### config.mk
export PLATFORM = ihp-sg13g2
export DESIGN_NAME = multicycle_sequencer_flat
export DESIGN_NICKNAME = d
export VERILOG_FILES = /design/src/rtl/core_pkg.sv /design/src/rtl/multicycle_sequencer_if.sv /design/src/rtl/instr_classify.sv /design/src/rtl/multicycle_sequencer.sv /design/src/flat_wrapper.sv
export SDC_FILE = /design/constraint.sdc
export NUM_CORES = 1
export LEC_CHECK = 0
export BUFFER_PORTS_ARGS = -buffer_cell sg13g2_buf_2
export CORE_UTILIZATION = 49
export DETAILED_ROUTE_END_ITERATION = 8
export GPL_TIMING_DRIVEN = 0
export PLACE_DENSITY = 0.77
export SYNTH_ARGS = -nofsm -noshare
export SYNTH_HDL_FRONTEND = slang
export SYNTH_SLANG_ARGS = --single-unit
### constraint.sdc
create_clock -name Clk -period 1.1 [get_ports Clk]
set_input_delay 0 -clock Clk [delete_from_list [all_inputs] [get_ports Clk]]
set_output_delay 0 -clock Clk [all_outputs]
set_load 0.05 [all_outputs]
### src/rtl/core_pkg.sv
// Shared types and opcode constants for the 9-bit-instruction core control path.
package core_pkg;

  // Opcode field IrOut[7:4] values that steer the sequencer
  localparam logic [3:0] OP_LOAD  = 4'h0;
  localparam logic [3:0] OP_STORE = 4'h3;
  localparam logic [3:0] OP_ADDC  = 4'h7;
  localparam logic [3:0] OP_SUBC  = 4'h9;
  localparam logic [3:0] OP_BEQ   = 4'hA;
  localparam logic [3:0] OP_BTR   = 4'hB;
  localparam logic [3:0] OP_HALT  = 4'hF;

  typedef enum logic [2:0] {
    ST_IDLE, ST_FETCH, ST_DECODE, ST_EXEC, ST_MEM, ST_WB, ST_HALTED
  } state_e;

  typedef enum logic [2:0] {
    CLS_ALU, CLS_BRANCH, CLS_LOAD, CLS_STORE, CLS_HALT
  } instr_class_e;

endpackage

### src/rtl/multicycle_sequencer_if.sv
// Sequencer <-> ROM/datapath/data-memory signal bundle.
interface multicycle_sequencer_if #(parameter int CNT_W = 16);
  logic             Start;
  logic [8:0]       InstrIn;
  logic             ZeroFlag;
  logic             CondFlag;
  logic             MemAck;
  logic [8:0]       IrOut;
  logic [3:0]       AluOp;
  logic             AluCarryEn;
  logic             RegWrEn;
  logic             MemRdReq;
  logic             MemWrReq;
  logic             PcInc;
  logic             PcBranch;
  logic             Busy;
  logic             Done;
  logic             TimeoutErr;
  logic [CNT_W-1:0] InstrCount;

  // sequencer side
  modport master (
    input  Start, InstrIn, ZeroFlag, CondFlag, MemAck,
    output IrOut, AluOp, AluCarryEn, RegWrEn, MemRdReq, MemWrReq,
           PcInc, PcBranch, Busy, Done, TimeoutErr, InstrCount
  );

  // datapath / environment side
  modport slave (
    output Start, InstrIn, ZeroFlag, CondFlag, MemAck,
    input  IrOut, AluOp, AluCarryEn, RegWrEn, MemRdReq, MemWrReq,
           PcInc, PcBranch, Busy, Done, TimeoutErr, InstrCount
  );
endinterface

### src/rtl/instr_classify.sv
// Combinational decode of the latched instruction into its sequencing class.
module instr_classify
  import core_pkg::*;
(
  input  logic [8:0]   ir,
  output instr_class_e cls,
  output logic         carry_op,
  output logic         br_sel
);
  logic [3:0] op;
  logic       unused_lo;

  assign op        = ir[7:4];
  assign unused_lo = ^ir[3:0];

  // Immediate-class words (ir[8]=1) always run the ALU path, even with opcode 1111
  always_comb begin
    cls      = CLS_ALU;
    carry_op = (op == OP_ADDC) || (op == OP_SUBC);
    br_sel   = op[0];  // beq (1010) tests ZeroFlag, btr (1011) tests CondFlag
    if (!ir[8]) begin
      case (op)
        OP_LOAD:        cls = CLS_LOAD;
        OP_STORE:       cls = CLS_STORE;
        OP_BEQ, OP_BTR: cls = CLS_BRANCH;
        OP_HALT:        cls = CLS_HALT;
        default:        cls = CLS_ALU;
      endcase
    end
  end
endmodule

### src/rtl/multicycle_sequencer.sv
// FETCH/DECODE/EXEC/MEM/WB control sequencer with memory timeout and retire count.
module multicycle_sequencer
  import core_pkg::*;
#(
  parameter int MEM_TIMEOUT = 8,
  parameter int CNT_W       = 16
) (
  input  logic                   Clk,
  input  logic                   Reset,
  multicycle_sequencer_if.master bus
);
  localparam int TW = $clog2(MEM_TIMEOUT + 1);

  state_e       state;
  instr_class_e cls;
  logic [8:0]   ir;
  logic [TW-1:0] tcnt;
  logic         terr;
  logic [CNT_W-1:0] cnt;
  logic         carry_op, br_sel, taken;

  function automatic logic [CNT_W-1:0] sat_inc(input logic [CNT_W-1:0] v);
    return (v == '1) ? v : v + 1'b1;
  endfunction

  instr_classify u_cls (
    .ir       (ir),
    .cls      (cls),
    .carry_op (carry_op),
    .br_sel   (br_sel)
  );

  assign taken = br_sel ? bus.CondFlag : bus.ZeroFlag;

  // Control FSM: state, instruction register, memory timeout, error and retire count
  always_ff @(posedge Clk or negedge Reset) begin
    if (!Reset) begin
      state <= ST_IDLE;
      ir    <= '0;
      tcnt  <= '0;
      terr  <= 1'b0;
      cnt   <= '0;
    end else begin
      case (state)
        ST_IDLE, ST_HALTED: begin
          if (bus.Start) begin
            state <= ST_FETCH;
            terr  <= 1'b0;
            cnt   <= '0;
          end
        end
        ST_FETCH: begin
          ir    <= bus.InstrIn;
          state <= ST_DECODE;
        end
        ST_DECODE: begin
          tcnt <= '0;
          case (cls)
            CLS_HALT:             state <= ST_HALTED;
            CLS_LOAD, CLS_STORE:  state <= ST_MEM;
            default:              state <= ST_EXEC;
          endcase
        end
        ST_EXEC: begin
          if (cls == CLS_BRANCH) begin
            state <= ST_FETCH;
            cnt   <= sat_inc(cnt);
          end else begin
            state <= ST_WB;
          end
        end
        ST_MEM: begin
          // an ack arriving in the expiry cycle still completes the access
          if (bus.MemAck) begin
            if (cls == CLS_STORE) begin
              state <= ST_FETCH;
              cnt   <= sat_inc(cnt);
            end else begin
              state <= ST_WB;
            end
          end else if (tcnt == TW'(MEM_TIMEOUT - 1)) begin
            terr  <= 1'b1;
            state <= ST_HALTED;
          end else begin
            tcnt <= tcnt + 1'b1;
          end
        end
        ST_WB: begin
          state <= ST_FETCH;
          cnt   <= sat_inc(cnt);
        end
        default: state <= ST_IDLE;
      endcase
    end
  end

  // Enables decode from registered state/IR plus EXEC flags and MemAck; InstrIn never reaches them
  assign bus.IrOut      = ir;
  assign bus.AluOp      = (state == ST_EXEC) ? ir[7:4] : 4'h0;
  assign bus.AluCarryEn = (state == ST_EXEC) && (cls == CLS_ALU) && carry_op;
  assign bus.RegWrEn    = (state == ST_WB);
  assign bus.MemRdReq   = (state == ST_MEM) && (cls == CLS_LOAD);
  assign bus.MemWrReq   = (state == ST_MEM) && (cls == CLS_STORE);
  assign bus.PcBranch   = (state == ST_EXEC) && (cls == CLS_BRANCH) && taken;
  assign bus.PcInc      = (state == ST_WB)
                       || ((state == ST_EXEC) && (cls == CLS_BRANCH) && !taken)
                       || ((state == ST_MEM) && (cls == CLS_STORE) && bus.MemAck);
  assign bus.Busy       = !((state == ST_IDLE) || (state == ST_HALTED));
  assign bus.Done       = (state == ST_HALTED);
  assign bus.TimeoutErr = terr;
  assign bus.InstrCount = cnt;
endmodule

### src/flat_wrapper.sv
// flat-port wrapper written by rule: the top's interface ports become plain ports
module multicycle_sequencer_flat import core_pkg::*;
#(
  parameter int MEM_TIMEOUT = 8,
  parameter int CNT_W       = 16
)
  (Clk, Reset, bus_Start, bus_InstrIn, bus_ZeroFlag, bus_CondFlag, bus_MemAck, bus_IrOut, bus_AluOp, bus_AluCarryEn, bus_RegWrEn, bus_MemRdReq, bus_MemWrReq, bus_PcInc, bus_PcBranch, bus_Busy, bus_Done, bus_TimeoutErr, bus_InstrCount);
  multicycle_sequencer_if #(.CNT_W(CNT_W)) bus_i ();
  input  logic Clk;
  input  logic Reset;
  input wire logic [$bits(bus_i.Start)-1:0] bus_Start;
  input wire logic [$bits(bus_i.InstrIn)-1:0] bus_InstrIn;
  input wire logic [$bits(bus_i.ZeroFlag)-1:0] bus_ZeroFlag;
  input wire logic [$bits(bus_i.CondFlag)-1:0] bus_CondFlag;
  input wire logic [$bits(bus_i.MemAck)-1:0] bus_MemAck;
  output wire logic [$bits(bus_i.IrOut)-1:0] bus_IrOut;
  output wire logic [$bits(bus_i.AluOp)-1:0] bus_AluOp;
  output wire logic [$bits(bus_i.AluCarryEn)-1:0] bus_AluCarryEn;
  output wire logic [$bits(bus_i.RegWrEn)-1:0] bus_RegWrEn;
  output wire logic [$bits(bus_i.MemRdReq)-1:0] bus_MemRdReq;
  output wire logic [$bits(bus_i.MemWrReq)-1:0] bus_MemWrReq;
  output wire logic [$bits(bus_i.PcInc)-1:0] bus_PcInc;
  output wire logic [$bits(bus_i.PcBranch)-1:0] bus_PcBranch;
  output wire logic [$bits(bus_i.Busy)-1:0] bus_Busy;
  output wire logic [$bits(bus_i.Done)-1:0] bus_Done;
  output wire logic [$bits(bus_i.TimeoutErr)-1:0] bus_TimeoutErr;
  output wire logic [$bits(bus_i.InstrCount)-1:0] bus_InstrCount;
  assign bus_i.Start = bus_Start;
  assign bus_i.InstrIn = bus_InstrIn;
  assign bus_i.ZeroFlag = bus_ZeroFlag;
  assign bus_i.CondFlag = bus_CondFlag;
  assign bus_i.MemAck = bus_MemAck;
  assign bus_IrOut = bus_i.IrOut;
  assign bus_AluOp = bus_i.AluOp;
  assign bus_AluCarryEn = bus_i.AluCarryEn;
  assign bus_RegWrEn = bus_i.RegWrEn;
  assign bus_MemRdReq = bus_i.MemRdReq;
  assign bus_MemWrReq = bus_i.MemWrReq;
  assign bus_PcInc = bus_i.PcInc;
  assign bus_PcBranch = bus_i.PcBranch;
  assign bus_Busy = bus_i.Busy;
  assign bus_Done = bus_i.Done;
  assign bus_TimeoutErr = bus_i.TimeoutErr;
  assign bus_InstrCount = bus_i.InstrCount;
  multicycle_sequencer #(.MEM_TIMEOUT(MEM_TIMEOUT), .CNT_W(CNT_W)) u_core (.Clk(Clk), .Reset(Reset), .bus(bus_i));
endmodule
==> results of run 1 <==
## stage by stage
stage                     cell area (um2)  util, %  cells  worst slack [ps]
after global routing                 5300     74.5    373              -248
after global placement               4160     58.6    291              -233
after detailed placement             4270     60.0    305              -474
final                                5300     74.5    373              -165
after floorplan                      3690        -    239              -100
after CTS                            5080     71.6    361              -136
## worst max-delay path, stage by stage (launching register included)
cell and delay (ps):
dfrbpq_2 220, nand3b_1 100, buf_4 100, buf_4 90, a21oi_2 120, buf_8 110, nand2_2 60, and2_2 110
buf_8 80, buf_16 70, a21o_1 100
## what timing repair did
| item | CTS | global route |
|---|---|---|
| hold endpoints to repair | 9 | 0 |
| hold buffers | 9 | 0 |
| pin swaps | 7 | 14 |
| setup endpoints to repair | 36 | 38 |
| cloned | 0 | 0 |
| setup buffers | 32 | 13 |
| gates resized for setup | 43 | 23 |
## path summary, 6_finish.rpt
check	startpoint	endpoint	slack, ps
max	u_core.state[0]	u_core.bus.InstrCount[6]	-160
min	bus_MemAck	u_core.bus.TimeoutErr	90
max reg2reg	u_core.state[0]	u_core.bus.InstrCount[6]	-160
min reg2reg	u_core.tcnt[3]	u_core.tcnt[3]	290
max in group asynchronous	Reset	u_core.bus.IrOut[3]	630
min in group asynchronous	Reset	u_core.state[0]	140
## synth_stat cells
cell type	number
dfrbpq_1	33
inv_1	21
a21oi_1	19
nor3_1	17
nand2_1	15
o21ai_1	15
a22oi_1	13
nor2_1	13
a21o_1	12
and2_1	12
nand4_1	10
mux2_1	9
nand3_1	9
nor2b_1	6
buf_1	5
nand2b_1	5
buf_2	4
and4_1	3
nor4_1	3
and3_1	2
buf_4	2
nand3b_1	2
or3_1	2
a21oi_2	1
a221oi_1	1
and2_2	1
buf_8	1
or2_1	1
or4_1	1
xnor2_1	1
## sequential cells by signal, summed over array words and instances, names as in the netlist
name                   count
u_core.bus.InstrCount     16
u_core.tcnt                4
u_core.bus.TimeoutErr      1
u_core.bus.IrOut           9
u_core.state               3
## cell families after synthesis
group           after synthesis
xor+xnor                      1
flops                        33
simple gates                102
compound gates               61
buf+inv                      33
mux                           9
## where the power goes
group / switching, uW / internal (uW) / total [uW]
registers: 220 / 2090 / 2310
logic: 1580 / 1240 / 2820
clock network: 296 / 318 / 614
total: 2090 / 3650 / 5740
## final cells by class
type	count	area, um2
clock inverter	7	38.1
clock buffer	9	131
multi-input combinational	173	1860
sequential	33	1650
fill	305	1810
buffer	11	187
timing repair buffer	119	1320
inverter	21	114
## routing by layer
metal / up-vias / share of wire (%) / GRT usage (%)
Metal5: - / 0.14 / 0
Metal4: 4 / 5.1 / 0
Metal3: 87 / 41 / 12.6
Metal2: 1011 / 54 / 23.1
Metal1: 1143 / - / -
==> metrics.txt, run 1 <==
Pleak=0.161 uW; setup violators final=22; initial antenna violation count=0; peak supply drop=16.7 mV; fraction of the mapped netlist area in simple logic gates=26.1%; Metal3 WL post-DR=3680 um; Clock Path Buffers=2; GRT overflow=0; xor/xnor share of the synthesized area=0.402%; Final #Nets=383; worst reg-to-reg path cell count=10; number of diodes=0; max-fanout violation count=0; # IOs=53; WL per Instance=24.2 um; final worst-path cycle share=115%; HP Class=in -> reg; clock slew at reported path FFs=40 ps; Power Density=1080 nW/um2; Routed WL=9020 um; GR Util All Layers=8.62%; vias in the first global route=2189; Initial Util=50.8%; Vias per Instance=6.02; Hold WS=89.3 ps; crit path launch type=flip-flop; CP Data Required Time=1210 ps; Die ar.=14600 um2; CP Capture Type=flip-flop; sequential fraction of the synthesis area=44.8%; Synth top area share=44.8%; skew final=4.66 ps; Metal4 wire len=464 um; Final Hold Viols=0; largest net degree at the start of global routing=9; Final WS setup=-165 ps; core area=7110 um2; Syn Nets=254; number of nets with antenna violations after routing=0; Crit path arrival time=1380 ps; Metal2 WL=4860 um; ratio of cells with drive above 1 in the final layout=34.0%; row count=22; failing checks=setup timing; # DRC=0; Die Ht=121 um; CTS tree=done; max_slew headroom=89.7%; Root Buffer=buf_4; Synth cell types=30; I/O Buffers=52; max_cap viols=0; H-tree Lvls=3; Placer Congestion=0.537; largest family of logic cells by synthesized area=simple AND/OR/NAND/NOR gates; total power draw=5740 uW; Mean Syn Cell Area=15.1 um2; RSZ-0062 raised after global routing=true; Pins Over Slew Limit=0; synth top area cells=dfrbpq_1 (45%), a21oi_1 (4.8%), mux2_1 (4.5%); Num CTS Buffers=9; Setup CP Type=reg -> reg; flops & latches, synth=33; Crit Path Max Fanout=8; Worst Max-Slew Pin Slew=257 ps; chip width=121 um; commonest non-fill, non-tap cell in the layout=buf_2; min Tclk post-route=1260 ps; setup TNS=-2490 ps; YS warnings=1; tapcell count=0; first-pass GRT wire length=13900 um; Post-DP HPWL=5790 um; Initial DRC Count=137; Area growth syn-to-layout=46.8%; via count=2245; most frequent cells in the layout=buf_2 (54), buf_1 (44), inv_1 (28), a21oi_1 (17), dfrbpq_1 (17); hold path cells=4; TritonRoute pass-1 iters=4; clock sinks=33; run status=finished, violations left; mux share of post-synthesis cell area=4.53%; Netlist Area Pre-Place=3610 um2; Fmax=0.791 GHz; Clk Latency, worst-skew pair=230 ps; Syn Inst Count=239; compound-gate portion of the synthesized area=17.5%; largest area contributor in the netlist=dfrbpq_1
Note: power is estimated with default switching activity, not from simulation.
==> run 2, diff against run 1 <==
--- a/config.mk
+++ b/config.mk
@@ -5,11 +5,12 @@
 export SDC_FILE = /design/constraint.sdc
 export NUM_CORES = 1
 export LEC_CHECK = 0
-export BUFFER_PORTS_ARGS = -buffer_cell sg13g2_buf_2
+export BUFFER_PORTS_ARGS = -buffer_cell sg13g2_buf_4
 export CORE_UTILIZATION = 49
 export DETAILED_ROUTE_END_ITERATION = 8
 export GPL_TIMING_DRIVEN = 0
-export PLACE_DENSITY = 0.77
+export PLACE_DENSITY = 0.87
+export SLEW_MARGIN = 10
 export SYNTH_ARGS = -nofsm -noshare
 export SYNTH_HDL_FRONTEND = slang
 export SYNTH_SLANG_ARGS = --single-unit
==> run 2 against run 1 <==
Against the previous run:
- the run still ends with setup timing unresolved
- critical path type unchanged
- flip-flop and latch count is the same
- worst setup slack lost 4.5 ps
- global-route usage is essentially flat
- non-clock buffer count shrank 9
- count of clock-buffer cells in the layout is the same
- highest routed layer unchanged
==> metrics.txt, run 2 (synthesis gave the netlist of run 1 again) <==
GR Util All Layers=8.61% (was 8.62%); design area=5340 um2 (was 5300 um2); Power Internal=3730 uW (was 3650 uW); Crit path arrival time=1380 ps (about the same); Fillers=280 (was 305); ratio of cells with drive above 1 in the final layout=31.9% (was 34.0%); number of nets with antenna violations after routing=0 (unchanged); CTS tree=done (unchanged); setup violators final=28 (was 22); vias in the first global route=2121 (was 2189); Placer Congestion=0.536 (was 0.537); final core utilization=75.2% (was 74.5%); commonest non-fill, non-tap cell in the layout=buf_4 (was buf_2); Pins Over Slew Limit=0 (unchanged); max_cap viols=0 (unchanged); Reg power frac=39.8% (was 40.3%); GRT overflow=0 (unchanged); Clk Latency, worst-skew pair=230 ps (about the same); final worst-path cycle share=115% (about the same); Worst Max-Slew Pin Slew=240 ps (was 257 ps); Vias per Instance=6.29 (was 6.02); CP Capture Type=flip-flop (unchanged); # IOs=53 (unchanged); run status=finished, violations left (unchanged); failing checks=setup timing (unchanged); Power Density=1090 nW/um2 (was 1080 nW/um2); Final #Nets=374 (was 383); HP Class=in -> reg (unchanged); chip width=121 um (unchanged); max reg flops=16 (unchanged); max_slew headroom=90.4% (was 89.7%); combinational share of power=49.6% (was 49.1%); most frequent cells in the layout=buf_4 (64), buf_1 (36), inv_1 (28), dfrbpq_1 (17) (was buf_2 (54), buf_1 (44), inv_1 (28), a21oi_1 (17), dfrbpq_1 (17)); Clk pwr share=10.7% (about the same); row count=22 (unchanged); clock slew at reported path FFs=40 ps (about the same); via count=2288 (was 2245); Final Hold Viols=0 (unchanged); I/O Buffers=52 (unchanged); clock sinks=33 (unchanged); CP Data Required Time=1210 ps (about the same); skew final=7.65 ps (was 4.66 ps); # DRC=0 (unchanged); setup TNS=-2890 ps (was -2490 ps); Crit Path Max Fanout=8 (unchanged); Post-Place Worst Slack=-478 ps (was -474 ps); WL per Instance=25.0 um (was 24.2 um); Metal2 WL=4750 um (was 4860 um); Area growth syn-to-layout=48.1% (was 46.8%); switching power=2080 uW (was 2090 uW); Num CTS Buffers=9 (unchanged); Initial Util=50.8% (unchanged); Root Buffer=buf_4 (unchanged); number of diodes=0 (unchanged); peak supply drop=6.93 mV (was 16.7 mV); Post-DP Area=4550 um2 (was 4270 um2); Metal3 WL post-DR=3640 um (was 3680 um); max-fanout violation count=0 (unchanged); Routed WL=9120 um (was 9020 um); dpl cells=305 (unchanged); Pleak=0.165 uW (was 0.161 uW); Fmax=0.788 GHz (was 0.791 GHz); Final WS setup=-169 ps (was -165 ps); Post-DP HPWL=5950 um (was 5790 um); multi-input combinational cell area=1810 um2 (was 1860 um2); TritonRoute pass-1 iters=5 (was 4); Setup CP Type=reg -> reg (unchanged); largest net degree at the start of global routing=9 (unchanged); core area=7110 um2 (unchanged); initial antenna violation count=0 (unchanged); Die Ht=121 um (unchanged); crit path launch type=flip-flop (unchanged); Layout Cells excl Fill=364 (was 373); H-tree Lvls=3 (unchanged); min Tclk post-route=1270 ps (was 1260 ps); Reg area=1650 um2 (unchanged); tapcell count=0 (unchanged); Net Sw Frac=35.8% (was 36.5%); RSZ-0062 raised after global routing=true (unchanged); Metal4 wire len=707 um (was 464 um); Clock Path Buffers=2 (unchanged); first-pass GRT wire length=13800 um (was 13900 um); Die ar.=14600 um2 (unchanged); Initial DRC Count=160 (was 137)
==> run 2: cell types whose count changed in the layout (fill, tap and decap cells not counted), moves of 2 or more <==
| cell | delta |
|---|---|
| buf_2 | -44 |
| nor3_2 | -2 |
| buf_1 | -8 |
| buf_8 | -5 |
| buf_4 | +49 |
| nor3_1 | +2 |
| and2_2 | -2 |
| and2_1 | +2 |
| nor2b_2 | -2 |
| nor2b_1 | +2 |
==> run 2: what timing repair did <==
item,in CTS,in global routing
hold buffers,9,0
hold endpoints to repair,9,0
resized for setup,27,13
setup buffers,26,11
endpoints found under the setup margin,34,36
pin swaps,8,8
==> run 2: per-layer routing <==
layer | part of all wire, % | GRT usage (%)
Metal2 | 52 | 23.8
Metal3 | 40 | 12.0
Metal4 | 7.8 | 0
Metal5 | 0.26 | 0
==> run 2: final cells by class <==
type	count	share of cell area [%]
clock buffers	9	2.44
plain buffers	12	3.40
inverters	21	2.14
flip-flops and latches	33	30.8
repair buffers	109	26.6
clock inverters	7	0.713
multi-input cells	173	34.0
==> run 2: power by group through the flow <==
stage	combinational (uW)	sequential (uW)	clock, uW
after floorplan	1230	2620	0
after global placement	2170	2350	0
after detailed placement	2280	2360	0
after CTS	2660	2310	627
after global routing	3060	2360	679
final	2880	2310	620
==> run 2: path summary, 6_finish.rpt <==
kind                                       from                       end  slack (ps)  cells past startpoint
max in group asynchronous                 Reset           u_core.state[1]         680                      3
worst max register to register  u_core.state[2]  u_core.bus.InstrCount[7]        -170                     10
worst max-delay path            u_core.state[2]  u_core.bus.InstrCount[7]        -170                     10
worst min-delay path                 bus_MemAck     u_core.bus.TimeoutErr          60                      4
min in group asynchronous                 Reset            u_core.tcnt[1]         120                      2
worst min register to register   u_core.tcnt[3]            u_core.tcnt[3]         280                      2
==> run 2: worst max-delay path, cell delays in order, from the launching register on <==
cell and delay [ps]:
dfrbpq_2 210, nand3b_1 120, buf_4 100, buf_2 90, a21oi_2 100, buf_8 100, nand2_2 50, and2_2 110
buf_8 80, buf_16 80, a21o_1 100
==> run 2: metrics by stage <==
| stage | total power [uW] | hold slack (ps) |
|---|---|---|
| 2_1_floorplan | 3860 | 95.6 |
| 6_report | 5810 | 62.5 |
| 5_1_grt | 6100 | 45.4 |
| 3_3_place_gp | 4520 | 159 |
| 3_5_place_dp | 4640 | 164 |
| 4_1_cts | 5600 | 43.9 |
